==> src/rtl/shift_seq_ctrl.sv <==
// rtl/shift_seq_ctrl.sv - serial sequencer feeding the parity shift register
//
// Drives the shift-enable and serial-data inputs of the WIDTH-bit parity
// shift register. Two requesters share the register:
//   - a parallel word loader (load_valid/load_ready), serialized MSB first
//   - a manual single-bit shift from a raw, asynchronous button (man_req)
// The loader has priority. A manual request that cannot be serviced is
// reported on man_drop. word_done pulses once a full word has been shifted,
// so the downstream odd-parity counter/display can sample the register.
//
// Parameters:
//   WIDTH        shift register length / load word width
//   SHIFT_GAP    idle cycles between consecutive word shifts (0 = back-to-back)
//   SYNC_STAGES  flops in the man_req synchronizer (>= 2)
//
// Ports:
//   CLOCK_50    in   system clock, all logic on the rising edge
//   rst         in   synchronous reset, active-high
//   man_req     in   raw asynchronous manual-shift button level, active-high
//   man_bit     in   serial bit used by a manual shift (quasi-static switch)
//   load_valid  in   parallel load request
//   load_data   in   word to serialize, bit WIDTH-1 goes out first
//   load_ready  out  high only in IDLE and not in reset
//   shift_en    out  one-cycle shift strobe to the shift register
//   shift_bit   out  serial data, valid while shift_en is high
//   word_done   out  one-cycle pulse after the last bit of a loaded word
//   busy        out  sequencer is not IDLE
//   bits_left   out  bits of the current word not yet shifted
//   man_drop    out  one-cycle pulse when a manual request is discarded

module shift_seq_ctrl #(
    parameter int WIDTH       = 10,
    parameter int SHIFT_GAP   = 0,
    parameter int SYNC_STAGES = 3
) (
    input  logic                         CLOCK_50,
    input  logic                         rst,
    input  logic                         man_req,
    input  logic                         man_bit,
    input  logic                         load_valid,
    input  logic [WIDTH-1:0]             load_data,
    output logic                         load_ready,
    output logic                         shift_en,
    output logic                         shift_bit,
    output logic                         word_done,
    output logic                         busy,
    output logic [$clog2(WIDTH+1)-1:0]   bits_left,
    output logic                         man_drop
);

    localparam int BW = $clog2(WIDTH + 1);
    // One spare bit of headroom is not needed: the counter only ever holds
    // 1..SHIFT_GAP while in GAP.
    localparam int GW = (SHIFT_GAP > 1) ? $clog2(SHIFT_GAP + 1) : 1;

    typedef enum logic [1:0] {
        S_IDLE,
        S_SHIFT,
        S_GAP,
        S_DONE
    } state_t;

    state_t                  state;
    logic [WIDTH-1:0]        hold;
    logic [WIDTH-1:0]        hold_next;
    logic [GW-1:0]           gap_cnt;
    logic [SYNC_STAGES-1:0]  sync_q;
    logic                    edge_q;
    logic                    man_evt;
    logic                    load_acc;

    // ------------------------------------------------------------------
    // Manual request: synchronize the raw button, then detect the rising
    // edge so a long press produces exactly one event. No debouncing is
    // done here; a bouncing contact yields one event per clean rise seen
    // after synchronization.
    // ------------------------------------------------------------------
    always_ff @(posedge CLOCK_50) begin
        if (rst) begin
            sync_q <= '0;
            edge_q <= 1'b0;
        end else begin
            sync_q <= {sync_q[SYNC_STAGES-2:0], man_req};
            edge_q <= sync_q[SYNC_STAGES-1];
        end
    end

    assign man_evt = sync_q[SYNC_STAGES-1] & ~edge_q;

    // load_ready is gated by rst directly so nothing is accepted on the
    // same edge that resets the sequencer, and it rises as soon as rst drops.
    assign load_ready = (state == S_IDLE) && !rst;
    assign load_acc   = load_valid && load_ready;
    assign busy       = (state != S_IDLE);

    // Word after the bit currently on shift_bit has been consumed; its MSB
    // is the next bit to present.
    assign hold_next = hold << 1;

    // ------------------------------------------------------------------
    // Sequencer. shift_en/shift_bit/word_done/man_drop are registered:
    // each branch sets them for the cycle that follows the edge, so the
    // strobe is already valid in the first cycle of SHIFT.
    // ------------------------------------------------------------------
    always_ff @(posedge CLOCK_50) begin
        if (rst) begin
            state     <= S_IDLE;
            hold      <= '0;
            bits_left <= '0;
            gap_cnt   <= '0;
            shift_en  <= 1'b0;
            shift_bit <= 1'b0;
            word_done <= 1'b0;
            man_drop  <= 1'b0;
        end else begin
            shift_en  <= 1'b0;
            shift_bit <= 1'b0;
            word_done <= 1'b0;
            man_drop  <= 1'b0;

            case (state)
                S_IDLE: begin
                    if (load_acc) begin
                        hold      <= load_data;
                        bits_left <= BW'(WIDTH);
                        state     <= S_SHIFT;
                        shift_en  <= 1'b1;
                        shift_bit <= load_data[WIDTH-1];
                        // The loader wins a tie with a manual event.
                        man_drop  <= man_evt;
                    end else if (man_evt) begin
                        shift_en  <= 1'b1;
                        shift_bit <= man_bit;
                    end
                end

                S_SHIFT: begin
                    // The bit hold[WIDTH-1] is on the wire this cycle.
                    hold      <= hold_next;
                    bits_left <= bits_left - BW'(1);
                    man_drop  <= man_evt;
                    if (bits_left == BW'(1)) begin
                        state     <= S_DONE;
                        word_done <= 1'b1;
                    end else if (SHIFT_GAP == 0) begin
                        state     <= S_SHIFT;
                        shift_en  <= 1'b1;
                        shift_bit <= hold_next[WIDTH-1];
                    end else begin
                        state   <= S_GAP;
                        gap_cnt <= GW'(SHIFT_GAP);
                    end
                end

                S_GAP: begin
                    man_drop <= man_evt;
                    if (gap_cnt <= GW'(1)) begin
                        gap_cnt   <= '0;
                        state     <= S_SHIFT;
                        shift_en  <= 1'b1;
                        shift_bit <= hold[WIDTH-1];
                    end else begin
                        gap_cnt <= gap_cnt - GW'(1);
                    end
                end

                S_DONE: begin
                    man_drop <= man_evt;
                    state    <= S_IDLE;
                end

                default: begin
                    state <= S_IDLE;
                end
            endcase
        end
    end

endmodule

==> config.mk <==
export PLATFORM = ihp-sg13g2
export DESIGN_NAME = shift_seq_ctrl
export DESIGN_NICKNAME = d
export VERILOG_FILES = /design/src/rtl/shift_seq_ctrl.sv
export SDC_FILE = /design/constraint.sdc
export NUM_CORES = 1
export LEC_CHECK = 0
export BUFFER_PORTS_ARGS = -buffer_cell sg13g2_buf_4
export CORE_MARGIN = 25
export CORE_UTILIZATION = 40
export DETAILED_ROUTE_END_ITERATION = 16
export PLACE_DENSITY = 0.61
export SLEW_MARGIN = 20
export SYNTH_ARGS = -nofsm -noshare
export SYNTH_HDL_FRONTEND = slang
export SYNTH_SLANG_ARGS = --single-unit
==> constraint.sdc <==
create_clock -name CLOCK_50 -period 1.8 [get_ports CLOCK_50]
set_input_delay 0.36 -clock CLOCK_50 [delete_from_list [all_inputs] [get_ports CLOCK_50]]
set_output_delay 0.36 -clock CLOCK_50 [all_outputs]
set_load 0.1 [all_outputs]
Word level (Yosys, flattened, before mapping) --
Index checks and enable logic that the tools add are counted.
Storage, ports and cells: flip-flop bits (word level) 24, logic and storage cells 45
Cells by class: add/subtract/negate cells 1, equal/unequal tests 5, mux-type cells 18, bitwise operators 3, reductions and logical operators 9
Operators by type and width (count):
- 10-bit case mux with 2 select lines | 1
- 10-bit 2-to-1 mux | 1
- 1-bit 2-to-1 mux | 8
- 2-bit case mux with 4 select lines | 1
- 4-bit case mux with 2 select lines | 1
- 1-bit case mux with 3 select lines | 2
- 2-bit == test (second input constant) | 2
- 4-bit by 1-bit == test with 1-bit output (second input constant) | 1
- 2-bit 2-to-1 mux | 2
- 4-bit 2-to-1 mux | 1
- 2-bit nonzero test | 2
- 4-bit by 1-bit subtractor with 4-bit output (second input constant) | 1
- 3-bit OR reduction | 1
- 2-bit by 1-bit == test with 1-bit output (second input constant) | 1
- 1-bit logical AND | 2
- 2-bit logical NOT | 1
- 2-bit inequality test (second input constant) | 1
- 1-bit NOT | 2
- 1-bit case mux with 2 select lines | 1
- 2-bit AND reduction | 1
- 2-bit OR reduction | 1
- 1-bit bitwise AND | 1
- 1-bit logical NOT | 1

Logic depth before layout (Yosys ltp) --
Gate-level depths: netlist of the first run.
depth in word-level cells 5, mapped depth 6, gate-level depth less buffers 4

Least setup slack after synthesis of the first run --
Ideal clock, no wire load.
path kind register -> output, from reg state[1], to out load_ready, data arrival time 1.389 ns, path slack 0.051 ns, cell stages (with the launch flop) 4, path buffers 1, cell sequence dfrbpq_1 buf_16 or2_1 nor2_1
Between the ends: word-level cells in the longest chain between the ends 2
Ends and longest elaborated chain:
- from (decl) | RTL line 63 | state_t state;
- from (signal assigned) | RTL line 107 | state <= S_IDLE;
- from (signal assigned) | RTL line 126 | state <= S_SHIFT;
- from (signal assigned) | RTL line 143 | state <= S_DONE;
- 2-bit logical NOT | RTL line 92 | assign load_ready = (state == S_IDLE) && !rst;
- 1-bit logical AND | RTL line 92
- to (decl) | RTL line 42 | output logic load_ready,
Every way passes these cells.

Worst setup path in the final report of the first run --
from reg state[0], to out load_ready
The elaborated chain is that of the path after synthesis.

==> results of run 1 <==
## power groups by stage
stage / registers [mW] / logic, mW / clock network, mW
global placement: 0.787 / 0.197 / 0
CTS: 0.778 / 0.198 / 0.221
finish: 0.779 / 0.196 / 0.210
detailed placement: 0.788 / 0.197 / 0
floorplan: 0.820 / 0.124 / 0
global route: 0.781 / 0.214 / 0.245
## layout make-up
| class | instances | area, um^2 |
|---|---|---|
| sequential | 24 | 1180 |
| timing repair buffer | 32 | 406 |
| multi-input combinational | 87 | 974 |
| fill | 330 | 2640 |
| clock buffer | 5 | 72.6 |
| inverter | 7 | 38.1 |
| tie | 24 | 174 |
## cells by family (layout without fill, tap and decap cells)
logic type	count (synthesis)	in the layout
other	1	24
buffers and inverters	15	44
flip-flops	24	24
AO/OA/AOI/OAI	15	15
multiplexers	8	8
AND/OR/NAND/NOR	64	64
## worst paths after layout
| check | startpoint | endpoint | slack, ns | depth (start not counted) |
|---|---|---|---|---|
| setup / recovery | state[0] | load_ready | 0.59 | 3 |
| hold / removal | sync_q[0] | sync_q[1] | 0.27 | 1 |
| setup reg to reg | state[1] | hold[5] | 0.65 | 6 |
| hold reg to reg | sync_q[0] | sync_q[1] | 0.27 | 1 |
## flip-flops by register name, indices dropped and copies added, names as in the netlist
name       count
edge_q         1
hold          10
state          2
word_done      1
shift_bit      1
sync_q         3
shift_en       1
man_drop       1
bits_left      4
## layer usage
layer	wire length, um	part of all wire (%)	GRT usage (%)	vias to the layer above
Metal5	0	0	0	-
Metal4	18	0.47	0	0
Metal3	1750	45	5.87	4
Metal2	2090	54	8.79	395
Metal1	-	-	-	526
## metrics by stage
step	total power [mW]	setup slack, ns	hold slack [ns]
after global placement	0.983	0.507	0.254
final	1.19	0.587	0.267
after detailed placement	0.985	0.476	0.260
after floorplan	0.944	0.0511	0.246
after CTS	1.20	0.568	0.274
after global routing	1.24	0.514	0.278
## layout by cell type, fill, tap and decap left out
master / instances
nor2_1: 17
o21ai_1: 4
tiehi: 24
nand3_1: 2
nor2_2: 10
nor3_2: 11
a21oi_1: 2
nand4_1: 1
nand2b_1: 3
nor2b_2: 2
nand2b_2: 1
mux2_1: 8
buf_4: 29
and2_1: 2
nor2b_1: 6
a22oi_1: 4
dfrbpq_1: 24
nand2_1: 2
nor3_1: 5
a21oi_2: 3
inv_1: 7
buf_1: 8
or2_1: 2
a221oi_1: 2
==> impl_metrics.yaml, run 1 <==
synth:
  synth_top_area_share_pct: 49.5
  syn-mean-instance-area_um2: 18.7
  yosys.area.top_type: "dfrbpq_1"
  synth_cell_types: 25
  yosys.cell_count.top_type: "dfrbpq_1"
  synth-compound-area-share_pct: 7.18
  synth-simple-area-share_pct: 27.8
  muxShareOfSynthArea_pct: 6.12
  ys_seq_area_share_pct: 49.5
  synthFlopType: "dfrbpq_1"
  yosys-top-cells-area: "dfrbpq_1, nor3_2, mux2_1"
  ys_ff_latch: 24
  syn_inst: 127
  yosys_warnings: 1
  synthXorXnorAreaFrac_pct: 0
  syn_area_um2: 2370
  synth_comb_area_leader: "simple AND/OR/NAND/NOR gates"
  yosys-top-cells-count: "dfrbpq_1, nor2_1, nor3_2, nor2_2, mux2_1"
floorplanning:
  die-area_um2: 16100
  die_h_um: 127
  nWellTaps: 0
  core-area_um2: 5480
  ios: 25
  start_util_pct: 43.3
  fp-row-count: 19
  die_w_um: 127
flow_run:
  drv_cap: 0
power:
  switching_power_mw: 0.244
  switching_share_pct: 20.6
  clkPwrFrac_pct: 17.7
  ir_drop_uv: 2070
  comb_power_share_pct: 16.6
  p_per_area_nw_per_um2: 417
  p_seq_share_pct: 65.7
  intPower_mw: 0.941
  power_leakage_nw: 177
clock_network:
  cts_buffers: 5
  htreeDepth: 2
  cts-root-buf: "buf_4"
  cts_buffer_depth: 2
  cts_tree: "done"
  post_cts_resized: 0
  clk_latency_ns: 0.19
  cts_setup_buffers: 0
  numClockSinks: 24
  hold_buffers: 0
  clk_pin_slew_worst_paths_ns: 0.04
critical_path:
  crit_family: "simple AND/OR/NAND/NOR gates"
  critPathMaxStageDelay_ns: 0.24
  cp_max_fo: 8
  crit_arrival_ns: 0.85
  cp_num_buf_inv: 1
  end_kind: "output port"
  startpoint_type: "register"
  cp_slowest_cell: "dfrbpq_1"
  critical_path_class: "register to output port"
  crit_required_ns: 1.44
  worstPathCellList: "or2_1 -> nor2_1 -> buf_4"
min_path:
  hp-class: "register to register"
drt:
  ant_nets: 0
  vias: 925
  wl_um: 3860
  drc_errors: 0
  via_per_inst: 5.17
  drt_first_pass_iters: 3
  wl_per_cell_um: 21.6
  drt_iter0_drc: 39
sta:
  tns_ns: 0
  worst_slew_pin_slew_ns: 0.284
  slew_headroom_pct: 88.7
  drv_fanout: 0
  drv_slew: 0
  rsz0062_at_grt: "no"
  layout_min_cycle_time_ns: 1.21
  max_freq_mhz: 824
  setup_viol: 0
  period_share_pct: 67.4
  fin_skew_ns: 0.00302
  finalHoldViolations: 0
final_layout:
  finalNonFillerCells: 179
  drive_gt1_share_pct: 31.3
  n_antenna_cell: 0
  post-route-util_pct: 51.8
  nets: 196
  areaGrowthSynthToFinish_pct: 19.7
  fin_area_um2: 2840
global_route:
  grt_usage_pct: 3.58
  grt_pass1_vias: 1005
  antenna_found_initial: 0
  grt_pass1_wl_um: 6260
  overflow: 0
  grt_max_degree: 9
placed_design:
  dp_hpwl_um: 3160
  dp.cells: 174
  placed_area_um2: 2770
  io_buffers: 24
  place_congestion: 0.480
run_status:
  status: "finished clean"
Note: power is estimated with default switching activity, not from simulation.
==> run 2: changes to the inputs <==
==> constraint.sdc (replaced) <==
create_clock -name CLOCK_50 -period 1.2 [get_ports CLOCK_50]
set_input_delay 0.24 -clock CLOCK_50 [delete_from_list [all_inputs] [get_ports CLOCK_50]]
set_output_delay 0.24 -clock CLOCK_50 [all_outputs]
set_load 0.1 [all_outputs]
==> impl_metrics.yaml, run 2 (synthesized netlist as in run 1, its figures left out) <==
sta:
  layout_min_cycle_time_ns: 1.09
  holdWs_ns: 0.191
  max_freq_mhz: 914
  drv_fanout: 0
  tns_ns: 0
  fin_skew_ns: 0.00247
  worst_slew_pin_slew_ns: 0.288
  setup_viol: 0
  finalHoldViolations: 0
  slew_headroom_pct: 88.5
  period_share_pct: 91.2
  drv_slew: 0
  rsz0062_at_grt: "no"
clock_network:
  post_cts_resized: 0
  numClockSinks: 24
  clk_pin_slew_worst_paths_ns: 0.04
  cts-root-buf: "buf_4"
  hold_buffers: 0
  htreeDepth: 2
  clk_latency_ns: 0.19
  cts_tree: "done"
  cts_buffer_depth: 2
  cts_buffers: 5
  cts_setup_buffers: 0
placed_design:
  dp_hpwl_um: 3190
  place_congestion: 0.488
  placed_area_um2: 2800
  io_buffers: 24
critical_path:
  critical_path_class: "register to output port"
  regToRegSetupSlack_ns: 0.18
  worstPathCellList: "or2_2 -> nor2_2 -> buf_4"
  crit_arrival_ns: 0.85
  critPathMaxStageDelay_ns: 0.25
  cp_max_fo: 8
  startpoint_type: "register"
  cp_slowest_cell: "dfrbpq_1"
  crit_required_ns: 0.96
  rr_startpoint: "state[0]"
  r2r-end: "hold[7]"
  crit_family: "flip-flops"
  reg2reg_depth: 5
  cp_num_buf_inv: 1
  end_kind: "output port"
floorplanning:
  nWellTaps: 0
  die-area_um2: 16100
  die_h_um: 127
  die_w_um: 127
  start_util_pct: 43.3
  ios: 25
  core-area_um2: 5480
  fp-row-count: 19
final_layout:
  nets: 197
  n_antenna_cell: 0
  final_common_cell: "buf_4"
  areaGrowthSynthToFinish_pct: 20.9
  top_register: "hold"
  multiInputGateArea_um2: 980
  post-route-util_pct: 52.4
  most-common-layout-cells: "buf_4, dfrbpq_1, tiehi, nor2_1"
  largestRegisters: "hold (10), bits_left (4), sync_q (3)"
  largest_register_ffs: 10
  regArea_um2: 1180
  drive_gt1_share_pct: 32.8
  fin_area_um2: 2870
  nFillCells: 326
global_route:
  grt_max_degree: 9
  antenna_found_initial: 0
  grt_pass1_wl_um: 6400
  overflow: 0
  grt_usage_pct: 3.67
  grt_pass1_vias: 1022
power:
  switching_power_mw: 0.373
  comb_power_share_pct: 17.0
  clkPwrFrac_pct: 17.9
  switching_share_pct: 20.8
  power_leakage_nw: 176
  ir_drop_uv: 6330
  p_seq_share_pct: 65.2
  intPower_mw: 1.42
  p_per_area_nw_per_um2: 624
drt:
  ant_nets: 0
  via_per_inst: 5.23
  vias: 942
  drt_iter0_drc: 62
  wl_per_cell_um: 21.8
  drt_first_pass_iters: 3
  wl_um: 3930
  drc_errors: 0
min_path:
  hp-class: "primary input to register"
  hold_path.startpoint: "man_req"
  holdPathEnd: "sync_q[0]"
  holdPathStages: 2
flow_run:
  drv_cap: 0
run_status:
  status: "finished clean"
[run 2: how the worst max path moves through the flow]
stage                  start          to  slack [ns]  cells after the start
global route        state[0]  load_ready        0.05                      3
finish              state[0]  load_ready        0.11                      3
CTS                 state[0]  load_ready        0.09                      3
global placement         rst     hold[3]        0.13                      6
detailed placement       rst     hold[5]        0.11                      6
floorplan           state[1]  load_ready       0.007                      3
[run 2: final cells by class]
| type | instances | share of cell area (%) |
|---|---|---|
| clock buffer | 5 | 2.53 |
| inverter | 7 | 1.33 |
| multi-input combinational | 87 | 34.1 |
| sequential | 24 | 41.0 |
| tie | 24 | 6.07 |
| timing repair buffer | 33 | 15.0 |
[run 2: metrics by stage]
step,cells,setup WS (ns),total power [mW]
4_1_cts,180,0.0906,1.81
3_5_place_dp,175,0.112,1.49
2_1_floorplan,150,0.00736,1.42
5_1_grt,180,0.0504,1.87
6_report,180,0.106,1.79
3_3_place_gp,175,0.126,1.48
[run 2: worst register-to-register path: cells and delay by family (launching register included)]
kind,cells,stage delay (ns)
buffers and inverters,2,0.31
AND/OR/NAND/NOR,2,0.17
AO/OA/AOI/OAI,1,0.14
flip-flops,1,0.27
[run 2: power groups by stage]
stage	combinational (mW)	sequential (mW)	clock, mW
after detailed placement	0.306	1.18	0
after CTS	0.307	1.17	0.333
after global placement	0.303	1.18	0
final	0.304	1.17	0.320
after floorplan	0.187	1.23	0
after global routing	0.330	1.17	0.364
[run 2: layer usage]
layer,wire [um],track usage (%),up-vias
Metal4,20,0,0
Metal1,-,-,525
Metal5,0,0,-
Metal3,1770,6.16,8
Metal2,2140,8.79,409
==> run 3: changes to the inputs <==
--- a/config.mk
+++ b/config.mk
@@ -7,9 +7,9 @@
 export LEC_CHECK = 0
 export BUFFER_PORTS_ARGS = -buffer_cell sg13g2_buf_4
 export CORE_MARGIN = 25
-export CORE_UTILIZATION = 40
+export CORE_UTILIZATION = 55
 export DETAILED_ROUTE_END_ITERATION = 16
-export PLACE_DENSITY = 0.61
+export PLACE_DENSITY = 0.8
 export SLEW_MARGIN = 20
 export SYNTH_ARGS = -nofsm -noshare
 export SYNTH_HDL_FRONTEND = slang
==> impl_metrics.yaml, run 3 (synthesized netlist as in run 1, its figures left out) <==
floorplanning:
  die-area_um2: 13400
  start_util_pct: 60.6
  nWellTaps: 0
  ios: 25
  die_h_um: 116
  core-area_um2: 3920
  fp-row-count: 16
  die_w_um: 116
flow_run:
  drv_cap: 0
final_layout:
  most-common-layout-cells: "dfrbpq_1, tiehi, buf_4, nor2_1"
  n_antenna_cell: 0
  nets: 197
  top_register: "hold"
  drive_gt1_share_pct: 32.2
  fin_area_um2: 2830
  largestRegisters: "hold (10), bits_left (4), sync_q (3)"
  largest_register_ffs: 10
  areaGrowthSynthToFinish_pct: 19.1
critical_path:
  cp_slowest_cell: "dfrbpq_1"
  critPathMaxStageDelay_ns: 0.25
  critical_path_cell_count: 3
  cp_max_fo: 8
  cp_num_buf_inv: 1
  crit_family: "flip-flops"
  crit_required_ns: 0.96
  startpoint_type: "register"
  end_kind: "output port"
  worstPathCellList: "or2_2 -> nor2_2 -> buf_4"
  reg2reg_depth: 6
  crit_arrival_ns: 0.85
  critical_path_class: "register to output port"
clock_network:
  cts_buffer_depth: 2
  clk_latency_ns: 0.20
  cts-root-buf: "buf_2"
  post_cts_resized: 0
  clk_pin_slew_worst_paths_ns: 0.06
  cts_tree: "done"
  htreeDepth: 2
  cts_setup_buffers: 0
  numClockSinks: 24
  hold_buffers: 0
  cts_buffers: 5
sta:
  max_freq_mhz: 920
  tns_ns: 0
  drv_slew: 0
  rsz0062_at_grt: "no"
  fin_skew_ns: 0.0111
  setup_viol: 0
  layout_min_cycle_time_ns: 1.09
  finalHoldViolations: 0
  period_share_pct: 90.6
  drv_fanout: 0
  slew_headroom_pct: 86.4
  worst_slew_pin_slew_ns: 0.342
drt:
  ant_nets: 0
  drt_first_pass_iters: 4
  via_per_inst: 5.49
  wl_metal2_um: 2310
  wl_per_cell_um: 22.3
  metal4_length_um: 63
  vias: 989
  drc_errors: 0
  wl_metal3_um: 1630
  wl_um: 4010
  drt_iter0_drc: 99
run_status:
  status: "finished clean"
global_route:
  grt_max_degree: 9
  grt_pass1_wl_um: 6310
  antenna_found_initial: 0
  overflow: 0
  grt_usage_pct: 4.25
  grt_pass1_vias: 1017
power:
  ir_drop_uv: 8180
  p_per_area_nw_per_um2: 604
  power_leakage_nw: 84.9
placed_design:
  dp_hpwl_um: 3240
  io_buffers: 24
  place_congestion: 0.471
  placed_area_um2: 2780
min_path:
  hp-class: "primary input to register"
  holdPathStages: 2
[run 3: changes by cell type in the layout (fill, tap and decap cells not counted)]
cell,previous run,this run
buf_2,0,5
buf_1,8,9
buf_8,1,0
buf_4,29,24
[run 3: worst register-to-register path: cells and delay by family (launching register included)]
kind | cells | stage delay, ns
flops | 1 | 0.23
compound gates | 3 | 0.26
buf+inv | 3 | 0.45
[run 3: layout make-up]
cell class | instances | area (um^2)
Clock buffer | 5 | 45.4
Fill cell | 182 | 1090
Inverter | 7 | 38.1
Multi-Input combinational cell | 87 | 980
Sequential cell | 24 | 1180
Tie cell | 24 | 174
Timing Repair Buffer | 33 | 414
[run 3: where the power goes]
group,total [mW],switching (mW),internal [mW]
Clock,0.242,0.158,0.0836
Combinational,0.303,0.188,0.115
Sequential,1.16,0.0240,1.14
[run 3: through the flow]
stage          cells  power, mW  utilization [%]  hold slack [ns]  setup slack (ns)
6_report         180       1.71             72.1            0.195             0.113
3_5_place_dp     175       1.48             71.0            0.254             0.135
5_1_grt          180       1.77             72.1            0.170            0.0323
4_1_cts          180       1.71             72.1            0.188            0.0959
3_3_place_gp     175       1.47             71.0            0.249             0.151
2_1_floorplan    150       1.42                -            0.246           0.00736
[run 3: final timing paths]
kind,start,slack (ns),endpoint
hold reg to reg,sync_q[1],0.27,sync_q[2]
setup reg to reg,state[1],0.13,bits_left[2]
setup / recovery,state[0],0.11,load_ready
hold / removal,man_req,0.20,sync_q[0]
[run 3: per-layer routing]
layer | track usage (%) | vias to the layer above | share of wire (%)
Metal1 | - | 525 | -
Metal2 | 10.8 | 440 | 58
Metal3 | 6.62 | 24 | 41
Metal4 | 0 | 0 | 1.6
Metal5 | 0 | - | 0
